### config.mk
export PLATFORM = asap7
export DESIGN_NAME = ymux2_rr_arbiter
export DESIGN_NICKNAME = d
export VERILOG_FILES = /design/src/rtl/ymux2_rr_arbiter.sv
export SDC_FILE = /design/constraint.sdc
export NUM_CORES = 1
export LEC_CHECK = 0
export ABC_AREA = 1
export BUFFER_PORTS_ARGS = -buffer_cell BUFx2_ASAP7_75t_R
export CAP_MARGIN = 5
export CORE_ASPECT_RATIO = 0.9
export CORE_MARGIN = 1
export CORE_UTILIZATION = 50
export CORNER = WC
export CTS_CLUSTER_DIAMETER = 40
export CTS_CLUSTER_SIZE = 40
export DETAILED_ROUTE_END_ITERATION = 12
export PLACE_DENSITY = 0.91
export SYNTH_ARGS = -nofsm -noshare
export SYNTH_HDL_FRONTEND = slang
export SYNTH_SLANG_ARGS = --single-unit
### constraint.sdc
# times in ps, capacitances in fF
create_clock -name clk -period 840 [get_ports clk]
set_clock_uncertainty 10 [all_clocks]
set_input_delay 252 -clock clk [delete_from_list [all_inputs] [get_ports clk]]
set_output_delay 252 -clock clk [all_outputs]
set_load 2 [all_outputs]
### src/rtl/ymux2_rr_arbiter.sv
// ---------------------------------------------------------------------------
// ymux2_rr_arbiter
//
// Shares one W-bit 2:1 mux datapath (sel 0 -> d0, sel 1 -> d1) between two
// requesters. A round-robin arbiter picks the winner, drives the mux select,
// and the chosen word is captured into an output register that is drained
// through a valid/ready handshake.
//
// Ports:
//   clk        rising-edge clock
//   rst_n      asynchronous active-low reset
//   req0/req1  requester has data (held with its data stable until granted)
//   d0/d1      requester data (mux input A / mux input B)
//   gnt0/gnt1  combinational grants; transfer happens at the edge where high
//   sel        mux select (winner on a grant, last winner when idle)
//   out_valid  out_data holds an unconsumed word
//   out_data   registered mux output
//   out_ready  consumer accepts out_data when high together with out_valid
//   cnt0/cnt1  (only with ARB_GRANT_CNT_EN) saturating 8-bit grant counts
//
// Optional feature macro: ARB_GRANT_CNT_EN
// ---------------------------------------------------------------------------
module ymux2_rr_arbiter #(
   parameter int unsigned W = 8
) (
   input  logic         clk,
   input  logic         rst_n,
   input  logic         req0,
   input  logic         req1,
   input  logic [W-1:0] d0,
   input  logic [W-1:0] d1,
   output logic         gnt0,
   output logic         gnt1,
   output logic         sel,
   output logic         out_valid,
   output logic [W-1:0] out_data,
   input  logic         out_ready
`ifdef ARB_GRANT_CNT_EN
   ,
   output logic [7:0]   cnt0,
   output logic [7:0]   cnt1
`endif
);

   typedef enum logic {
      EMPTY = 1'b0,
      FULL  = 1'b1
   } state_e;

   state_e state, state_nxt;
   logic   last;
   logic   win;
   logic   grant;
   logic   slot_free;

   assign out_valid = (state == FULL);

   always_comb begin
      slot_free = (state == EMPTY) || out_ready;

      // Contention goes to the requester that did not win last time;
      // otherwise the lone requester wins (win is irrelevant with no request).
      if (req0 && req1) begin
         win = ~last;
      end else begin
         win = req1;
      end

      // rst_n gates the grant so nothing is offered while reset is held.
      grant = rst_n && slot_free && (req0 || req1);
      gnt0  = grant && !win;
      gnt1  = grant && win;
      sel   = grant ? win : last;

      state_nxt = state;
      if (grant) begin
         state_nxt = FULL;
      end else if ((state == FULL) && out_ready) begin
         state_nxt = EMPTY;
      end
   end

   always_ff @(posedge clk or negedge rst_n) begin
      if (!rst_n) begin
         state <= EMPTY;
      end else begin
         state <= state_nxt;
      end
   end

   always_ff @(posedge clk or negedge rst_n) begin
      if (!rst_n) begin
         out_data <= '0;
         last     <= 1'b1;
      end else if (grant) begin
         out_data <= sel ? d1 : d0;
         last     <= win;
      end
   end

`ifdef ARB_GRANT_CNT_EN
   always_ff @(posedge clk or negedge rst_n) begin
      if (!rst_n) begin
         cnt0 <= '0;
         cnt1 <= '0;
      end else begin
         if (gnt0 && (cnt0 != '1)) begin
            cnt0 <= cnt0 + 8'd1;
         end
         if (gnt1 && (cnt1 != '1)) begin
            cnt1 <= cnt1 + 8'd1;
         end
      end
   end
`endif

endmodule

Yosys cells after proc, flatten, opt, wreduce, memory -nomap -nowiden --
Cells that the tools add are included.
Cells by class: multiplexer cells 5, bitwise gates (word level) 2, reductions and logical operators 10
Operators by type and width (count):
- 8-bit 2-to-1 mux | 1
- 1-bit logical AND | 6
- 1-bit 2-to-1 mux | 4
- 1-bit logical OR | 2
- 1-bit NOT | 2
- 2-bit nonzero test | 1
- 1-bit logical NOT | 1
Storage, ports and cells: register bits 10, output and inout bits 12, logic and storage cells 20

Depth between registers and ports, before layout --
Gate-level depths: netlist (run 1).
word-level depth 6, gate-level depth with buffers 6, depth with buffers taken out 5

Worst setup path before layout (run 1) --
Ideal clock, no wire load.
path kind input port to output port, start point input req0, end point output sel, arrival 444.7 ps, data required time 578.0 ps, setup slack 133.3 ps, stages 4, buffers on the path 0, path through OAI21x1 > NOR2x2 > NAND2x2 > NAND2x1
On the way: cells in the longest elaborated chain, start to end 3
Ends and longest elaborated chain:
- from (decl) | line 28 | input logic req0,
- 1-bit logical AND / 1-bit logical OR (equally long branches) | line 63, 70
- 1-bit 2-to-1 mux / 1-bit logical AND (equally long branches) | line 63, 70
- 1-bit 2-to-1 mux (*)
- to (decl) | line 34 | output logic sel,
Every way passes the cells marked *; elsewhere a longest branch is shown, timed or not.

Final worst setup path (run 1) --
start point input rst_n, end point output sel
On the way: cells in the longest elaborated chain, start to end 3
Ends and longest elaborated chain:
- from (decl) | line 27 | input logic rst_n,
- 1-bit logical AND (2 in series) | line 70 | grant = rst_n && slot_free && (req0 || req1);
- 1-bit 2-to-1 mux
No other way between the ends.

==> results of run 1 <==
==> metal layers <==
layer / routed length, um / global-route usage, % / up-vias
M1: - / - / 291
M7: 0 / 0 / -
M5: 12 / 2.85 / 0
M3: 82 / 12.3 / 68
M2: 63 / 13.5 / 386
M4: 28 / 4.18 / 18
M6: 0 / 0 / 0
==> through the flow <==
step	utilization [%]	total power, uW	hold slack [ps]
final	76.7	34.5	84.8
after detailed placement	75.3	28.5	85.7
after global routing	76.7	36.0	88.7
after floorplan	-	23.3	77.3
after global placement	75.3	28.3	82.6
after CTS	76.7	34.7	85.4
==> final cells by class <==
| class | count | area, sq um |
|---|---|---|
| multi-input combinational | 41 | 4.51 |
| timing repair buffer | 34 | 2.48 |
| sequential | 10 | 3.79 |
| clock buffer | 3 | 0.219 |
| tie | 10 | 0.437 |
| fill | 98 | 3.91 |
| inverter | 13 | 0.583 |
| tap | 28 | 0.816 |
==> worst max-delay path: stages <==
cell and delay [ps]:
BUFx2 52, OAI21x1 51, NOR2x2 48, NAND2x2 49
NAND2x1 33, BUFx2 38
==> power groups by stage <==
stage	sequential [uW]	combinational, uW	clock, uW
floorplan	13.1	10.1	0
global placement	13.2	15.1	0
detailed placement	13.2	15.3	0
CTS	13.0	15.3	6.38
global route	13.1	16.1	6.78
finish	13.0	15.2	6.32
==> synth_stat cells <==
library cell  instances  area [sq um]
INVx1                12         0.525
OAI21x1              19          2.22
NAND2x1               9         0.787
NAND2x2               1         0.146
INVx2                 1        0.0583
DFFASRHQNx1          10          3.79
NOR2x1                2         0.175
AOI21x1               8         0.933
OA21x2                1         0.102
NOR2x2                1         0.146
TIEHIx1               1        0.0437
BUFx2                 1        0.0729
==> registers in the layout (all words and copies together) (netlist names) <==
register	count
out_valid	1
out_data	8
last	1
==> logic make-up (layout without fill, tap and decap cells) <==
logic type | count (synthesis) | in the layout
DFF | 10 | 10
buffers and inverters | 14 | 50
other | 1 | 10
and+or+nand+nor | 13 | 13
AOI/OAI and AO/OA | 28 | 28
==> path summary, 6_finish.rpt <==
path                       startpoint           to  slack [ps]
max                             rst_n          sel          54
min                         out_valid    out_valid          85
max reg2reg                 out_valid  out_data[1]         490
min reg2reg                 out_valid    out_valid          85
max in group asynchronous       rst_n         last         584
min in group asynchronous       rst_n  out_data[1]         185
==> run metrics, run 1 <==
cts hold-fix bufs=0; num rows=14; Post-Synthesis Cells=66; Area Overhead vs Synth=42.6%; GRT overflow=0; mapped cell area=roughly 9.0 sq um; CP Class=in2out; P_int=21.0 uW; max-slew violation count=0; Place WS=approximately 54 ps; largest net degree at the start of global routing=12; clock sink count=10; first-pass GRT wire length=323 um; DP Area=12.6 sq um; final worst slack=~54 ps; ANT nets after route=0; final setup fails=0; routed len/inst=1.34 um; clock power share=a little under a fifth; 1st-iter DRT viols=13; diode count=0; Clock Tree Root=BUFx2; core area=~17 sq um; Peak supply drop=between 0.0007 and 0.0008 V; commonest non-fill, non-tap cell in the layout=BUFx2; post-synthesis average cell area=between 0.1 and 0.15 sq um; Sw Ratio=approximately 39%; drt drc=0; #FFs+latches synth=10; post-synthesis compound-gate area fraction=approximately 36%; Final Non-Filler Cells=about 140; Vias=between 700 and 800; H-tree depth=1; post-synthesis simple-gate area fraction=roughly 14%; Hold Fails Final Rpt=0; Setup crit start kind=input port; power density cells=approximately 2700 mW/mm^2; synth warn=1; post-synthesis cell type count=12; max-cap violation count=0; most frequent cells in the layout=BUFx2, OAI21x1, INVx1; post-synthesis adder-cell area fraction=0%; CTS tree=done; Psw=around 13 uW; Vert. Die Dim=6.02 um; # IOs=33; period utilization=93.6%; Worst Path Required=a little under 600 ps; final WL=~190 um; actual slew at the worst max-slew pin=90.8 ps; Port Buf Inserts=32; Slew headroom=a little under three quarters; nets=134; hpwl dp=between 150 and 200 um; worst-path fanout max=11; Worst EP arrival=~520 ps; area of the die=between 30 and 40 sq um; vias in the first global route=765; sequential share of power=a little under two fifths; combinational power share=44.0%; Worst-path clk slew=27 ps; RSZ-0062 raised after global routing=false; starting density of the core=between 50% and 60%; Leak Pwr=between 0.1 and 0.15 uW; R2R depth=5; cts bufs inserted=3; post-synthesis xor/xnor area fraction=0%; Pre-Repair DR Iteration Count=2; Die W=approximately 6.5 um; worst hold path type=reg2reg; total global-route track usage=6.64%; Min-Delay Path Depth=1; ratio of cells with drive above 1 in the final layout=approximately 37%; crit path time final=786 ps; Fmax=between 1000 and 1500 MHz; status=complete, no violations; Post CTS Setup Buffer Count=0; routability congestion estimate=0.507; clock latency on the worst-skew pair=between 50 and 60 ps; post-route cell area=about 13 sq um; mean number of vias per cell=roughly 5.5; PostCTS Resize Cnt=0; largest family of logic cells by synthesized area=compound AO/OA/AOI/OAI gates; CP endpoint kind=primary output; sequential area share after synthesis=42.1%; placed cells=136; clk buf depth=2; setup TNS=0 ps
Note: power is estimated with default switching activity, not from simulation.
==> inputs of run 2 (changes only) <==
--- a/config.mk
+++ b/config.mk
@@ -15,7 +15,7 @@
 export CTS_CLUSTER_DIAMETER = 40
 export CTS_CLUSTER_SIZE = 40
 export DETAILED_ROUTE_END_ITERATION = 12
-export PLACE_DENSITY = 0.91
+export PLACE_DENSITY = 0.94
 export SYNTH_ARGS = -nofsm -noshare
 export SYNTH_HDL_FRONTEND = slang
 export SYNTH_SLANG_ARGS = --single-unit
==> run 2 against run 1 <==
Utilization grew 0.44 points. Fmax grew 3.6%. Critical path depth is the same. Non-clock buffer count grew 1. First-iteration DRC count shrank 23%. Critical endpoint unchanged. Combinational power is essentially flat. Largest power group unchanged. Flip-flop and latch count is the same.
==> run metrics, run 2 (same netlist as run 1, synthesis figures left out) <==
status=complete, no violations (unchanged); power density cells=2710 mW/mm^2 (was 2690 mW/mm^2); max-cap violation count=0 (unchanged); cts bufs inserted=3 (unchanged); final setup fails=0 (unchanged); vias in the first global route=770 (was 765); Final Non-Filler Cells=140 (was 139); period utilization=90.3% (was 93.6%); grt M3 use=12.0% (was 12.3%); mean number of vias per cell=5.34 (was 5.49); Leak Pwr=0.113 uW (was 0.112 uW); CP Class=in2out (unchanged); drt drc=0 (unchanged); worst-path fanout max=10 (was 11); Crit path max-delay family=simple AND/OR/NAND/NOR gates (unchanged); Clock Tree Root=BUFx2 (unchanged); placed cells=137 (was 136); Fmax=1320 MHz (was 1270 MHz); Biggest register=out_data (unchanged); GRT overflow=0 (unchanged); Vert. Die Dim=6.02 um (unchanged); CTS tree=done (unchanged); Worst EP arrival=497 ps (was 524 ps); starting density of the core=53.7% (unchanged); Critical-path top delay cell=NAND2x2 (was BUFx2); first-pass GRT wire length=312 um (was 323 um); slowest stage delay, CP=58 ps (was 52 ps); routability congestion estimate=0.504 (was 0.507); max-slew violation count=0 (unchanged); GR Util M4=3.97% (was 4.18%); nets=135 (was 134); num rows=14 (unchanged); area of the die=39.0 sq um (unchanged); # IOs=33 (unchanged); Post CTS Setup Buffer Count=0 (unchanged); CP bufs+invs=2 (unchanged); largest net degree at the start of global routing=11 (was 12); PostCTS Resize Cnt=0 (unchanged); setup TNS=0 ps (unchanged); final worst slack=81.2 ps (was 53.9 ps); Port Buf Inserts=32 (unchanged); routed len/inst=1.35 um (was 1.34 um); Vias=747 (was 763); Worst Path Required=578 ps (about the same); grt peak-use layer=M2 (unchanged); crit path time final=759 ps (was 786 ps); core area=16.7 sq um (unchanged); Setup crit start kind=input port (unchanged); Slew headroom=71.9% (was 71.6%); Peak supply drop=0.000868 V (was 0.000754 V); Place WS=81.7 ps (was 53.7 ps); ANT nets after route=0 (unchanged); 1st-iter DRT viols=10 (was 13); cts hold-fix bufs=0 (unchanged); commonest non-fill, non-tap cell in the layout=BUFx2 (unchanged); clock sink count=10 (unchanged); actual slew at the worst max-slew pin=90.0 ps (was 90.8 ps); clk buf depth=2 (unchanged); CP endpoint kind=primary output (unchanged); Hold Fails Final Rpt=0 (unchanged); clock latency on the worst-skew pair=58 ps (was 56 ps); diode count=0 (unchanged); cell repeated most along the worst path=BUFx2 (unchanged); Area Overhead vs Synth=43.4% (was 42.6%); H-tree depth=1 (unchanged); hpwl dp=158 um (was 154 um); worst hold path type=reg2reg (unchanged); Die W=6.47 um (unchanged); M2 usage=13.3% (was 13.5%); critical path, cell by cell=BUFx2 -> OAI21x1 -> NOR2x2 -> NAND2x2 -> NAND2x1 -> BUFx2 (unchanged); final WL=189 um (was 186 um); Worst-path clk slew=30 ps (was 27 ps); max reg flops=8 (unchanged); RSZ-0062 raised after global routing=false (unchanged); Pre-Repair DR Iteration Count=2 (unchanged); ratio of cells with drive above 1 in the final layout=37.5% (was 36.9%); total global-route track usage=6.62% (was 6.64%); most frequent cells in the layout=BUFx2, OAI21x1, INVx1 (unchanged)
==> run 2: worst paths after layout <==
kind,cells after the start,from,end,slack [ps]
max reg2reg,5,out_valid,out_data[1],492
min in group asynchronous,2,rst_n,out_data[0],209
max in group asynchronous,2,rst_n,last,563
min reg2reg,1,out_valid,out_valid,83
min,1,out_valid,out_valid,83
max,6,req0,sel,81
==> run 2: per-stage QoR <==
stage,cell area [sq um],util [%],hold slack (ps),power [uW]
floorplan,9.39,-,77.3,23.3
global placement,12.7,75.8,81.5,28.3
detailed placement,12.7,75.8,82.7,28.6
CTS,12.9,77.1,82.3,35.0
global route,12.9,77.1,84.4,36.3
finish,12.9,77.1,82.8,34.9
==> run 2: power by group <==
part / internal [uW] / total (uW) / switching [uW]
Sequential: 12.2 / 13.0 / 0.761
Clock: 2.86 / 6.66 / 3.79
Combinational: 5.96 / 15.2 / 9.19
Total: 21.0 / 34.9 / 13.7
==> run 2: cell type report <==
cell class | count | area, sq um
Fill cell | 87 | 3.83
Tie cell | 10 | 0.437
Multi-Input combinational cell | 41 | 4.51
Clock buffer | 3 | 0.219
Tap cell | 28 | 0.816
Timing Repair Buffer | 35 | 2.55
Sequential cell | 10 | 3.79
Inverter | 13 | 0.583
==> run 2: routing by layer <==
layer	wire [um]	share of wire, %
M2	63	33
M3	84	44
M4	26	14
M5	14	7.4
M6	0	0
M7	0	0
==> inputs of run 3 (changes only) <==
==> constraint.sdc (replaced) <==
# times in ps, capacitances in fF
create_clock -name clk -period 920 [get_ports clk]
set_clock_uncertainty 10 [all_clocks]
set_input_delay 276 -clock clk [delete_from_list [all_inputs] [get_ports clk]]
set_output_delay 276 -clock clk [all_outputs]
set_load 2 [all_outputs]
==> run 3 against run 2 <==
First-iteration DRC count up 20%. Power is 0.35% lower. Non-clock buffer count decreased by 2. Cell area increased by 0.23%. Hold slack better by 4.2 ps. Die area is the same. Via count down 1.2%. Count of clock-buffer cells in the layout rose by 1. Critical path type unchanged. Critical endpoint unchanged. Highest routed layer unchanged.
==> run metrics, run 3 (same netlist as run 1, synthesis figures left out) <==
status=complete, no violations (unchanged); worst-path fanout max=11 (was 10); worst flop-to-flop path endpoint=out_data[4] (was out_data[1]); r2r startpoint=out_valid (unchanged); Setup crit start kind=input port (unchanged); Min-Delay Path Depth=1 (unchanged); total global-route track usage=6.95% (was 6.62%); first-pass GRT wire length=343 um (was 312 um); # IOs=33 (unchanged); Fmax=1150 MHz; Post CTS Setup Buffer Count=0 (unchanged); clock sink count=10 (unchanged); max-cap violation count=0 (unchanged); final WL=195 um (was 189 um); starting density of the core=53.7% (unchanged); CP bufs+invs=2 (unchanged); WP depth=6 (unchanged); final worst slack=51.8 ps (was 81.2 ps); PostCTS Resize Cnt=0 (unchanged); period utilization=~94%; actual slew at the worst max-slew pin=113 ps (was 90.0 ps); Worst EP arrival=582 ps (was 497 ps); Place WS=50.7 ps (was 81.7 ps); GRT overflow=0 (unchanged); routability congestion estimate=0.503 (was 0.504); critical path, cell by cell=BUFx2 -> OAI21x1 -> NOR2x2 -> NAND2x2 -> NAND2x1 -> BUFx2 (unchanged); mean number of vias per cell=5.31 (was 5.34); hpwl dp=162 um (was 158 um); Worst-path clk slew=32 ps (was 30 ps); clock latency on the worst-skew pair=59 ps (was 58 ps); diode count=0 (unchanged); Clock Tree Root=BUFx2 (unchanged); CP endpoint kind=primary output (unchanged); slowest stage delay, CP=69 ps (was 58 ps); ANT nets after route=0 (unchanged); setup TNS=0 ps (unchanged); H-tree depth=1 (unchanged); final setup fails=0 (unchanged); reg2reg setup slack=541 ps (was 492 ps); cts hold-fix bufs=0 (unchanged); Critical-path top delay cell=NOR2x2 (was NAND2x2); placed cells=135 (was 137); largest net degree at the start of global routing=12 (was 11); vias in the first global route=817 (was 770); ratio of cells with drive above 1 in the final layout=36.9% (was 37.5%); Port Buf Inserts=32 (unchanged); DP Area=12.5 sq um (was 12.7 sq um); post-route cell area=12.9 sq um (about the same); area of the die=39.0 sq um (unchanged); Biggest register=out_data (unchanged); RSZ-0062 raised after global routing=false (unchanged); Crit path max-delay family=simple AND/OR/NAND/NOR gates (unchanged); worst hold path type=reg2reg (unchanged); Hold Path Origin=out_valid (unchanged); Vert. Die Dim=6.02 um (unchanged); R2R depth=5 (unchanged); max reg flops=8 (unchanged); Fin Hold WS=87.0 ps (was 82.8 ps); Peak supply drop=0.000926 V (was 0.000868 V); Final Non-Filler Cells=139 (was 140); Slew headroom=64.8% (was 71.9%); core area=16.7 sq um (unchanged); Hold Fails Final Rpt=0 (unchanged); nets=133 (was 135); drt drc=0 (unchanged); power density cells=2690 mW/mm^2 (was 2710 mW/mm^2); crit path time final=roughly 870 ps; Leak Pwr=0.114 uW (was 0.113 uW); routed len/inst=1.40 um (was 1.35 um); Vias=738 (was 747); Area Overhead vs Synth=43.8% (was 43.4%); cell repeated most along the worst path=BUFx2 (unchanged); CTS tree=done (unchanged); CP Class=in2out (unchanged); clk buf depth=2 (unchanged); commonest non-fill, non-tap cell in the layout=BUFx2 (unchanged); crit path to=sel (unchanged); crit path from=rst_n (was req0); Pre-Repair DR Iteration Count=2 (unchanged); cts bufs inserted=3 (unchanged); num rows=14 (unchanged); Die W=6.47 um (unchanged); most frequent cells in the layout=BUFx2, OAI21x1, INVx1 (unchanged); Worst Path Required=634 ps (was 578 ps); 1st-iter DRT viols=12 (was 10); max-slew violation count=0 (unchanged)
==> run 3: cell types whose count changed in the layout (fill, tap and decap cells not counted), sizes merged <==
| cell | previous run | this run |
|---|---|---|
| BUF | 38 | 37 |
==> run 3: area by class of cell <==
class / instances / area, sq um
fill: 89 / 3.81
multi-input combinational: 41 / 4.51
clock buffer: 4 / 0.394
timing repair buffer: 33 / 2.41
tie: 10 / 0.437
inverter: 13 / 0.583
sequential: 10 / 3.79
tap: 28 / 0.816
==> run 3: through the flow <==
step,util (%),total power (uW)
6_report,77.3,34.8
5_1_grt,77.3,36.1
4_1_cts,77.3,34.9
3_5_place_dp,74.9,26.0
3_3_place_gp,74.9,25.8
2_1_floorplan,-,21.2
==> run 3: power by group <==
part           total [uW]  switching (uW)  internal [uW]
Clock                9.03            3.58           5.44
Combinational        13.9            8.46           5.37
Sequential           11.8           0.657           11.2
==> run 3: worst min path at each step <==
stage / to / slack [ps]
after global placement: out_valid / 82
final: out_valid / 87
after detailed placement: out_valid / 88
after global routing: out_valid / 93
after CTS: out_valid / 87
after floorplan: out_valid / 77
==> run 3: metal layers <==
metal  wire (um)  up-vias  global-route usage [%]
M1             -      290                       -
M2            67      384                    13.5
M3            88       45                    13.4
M4            21       19                    3.33
M5            17        0                    4.10
M6             0        0                       0
M7             0        -                       0
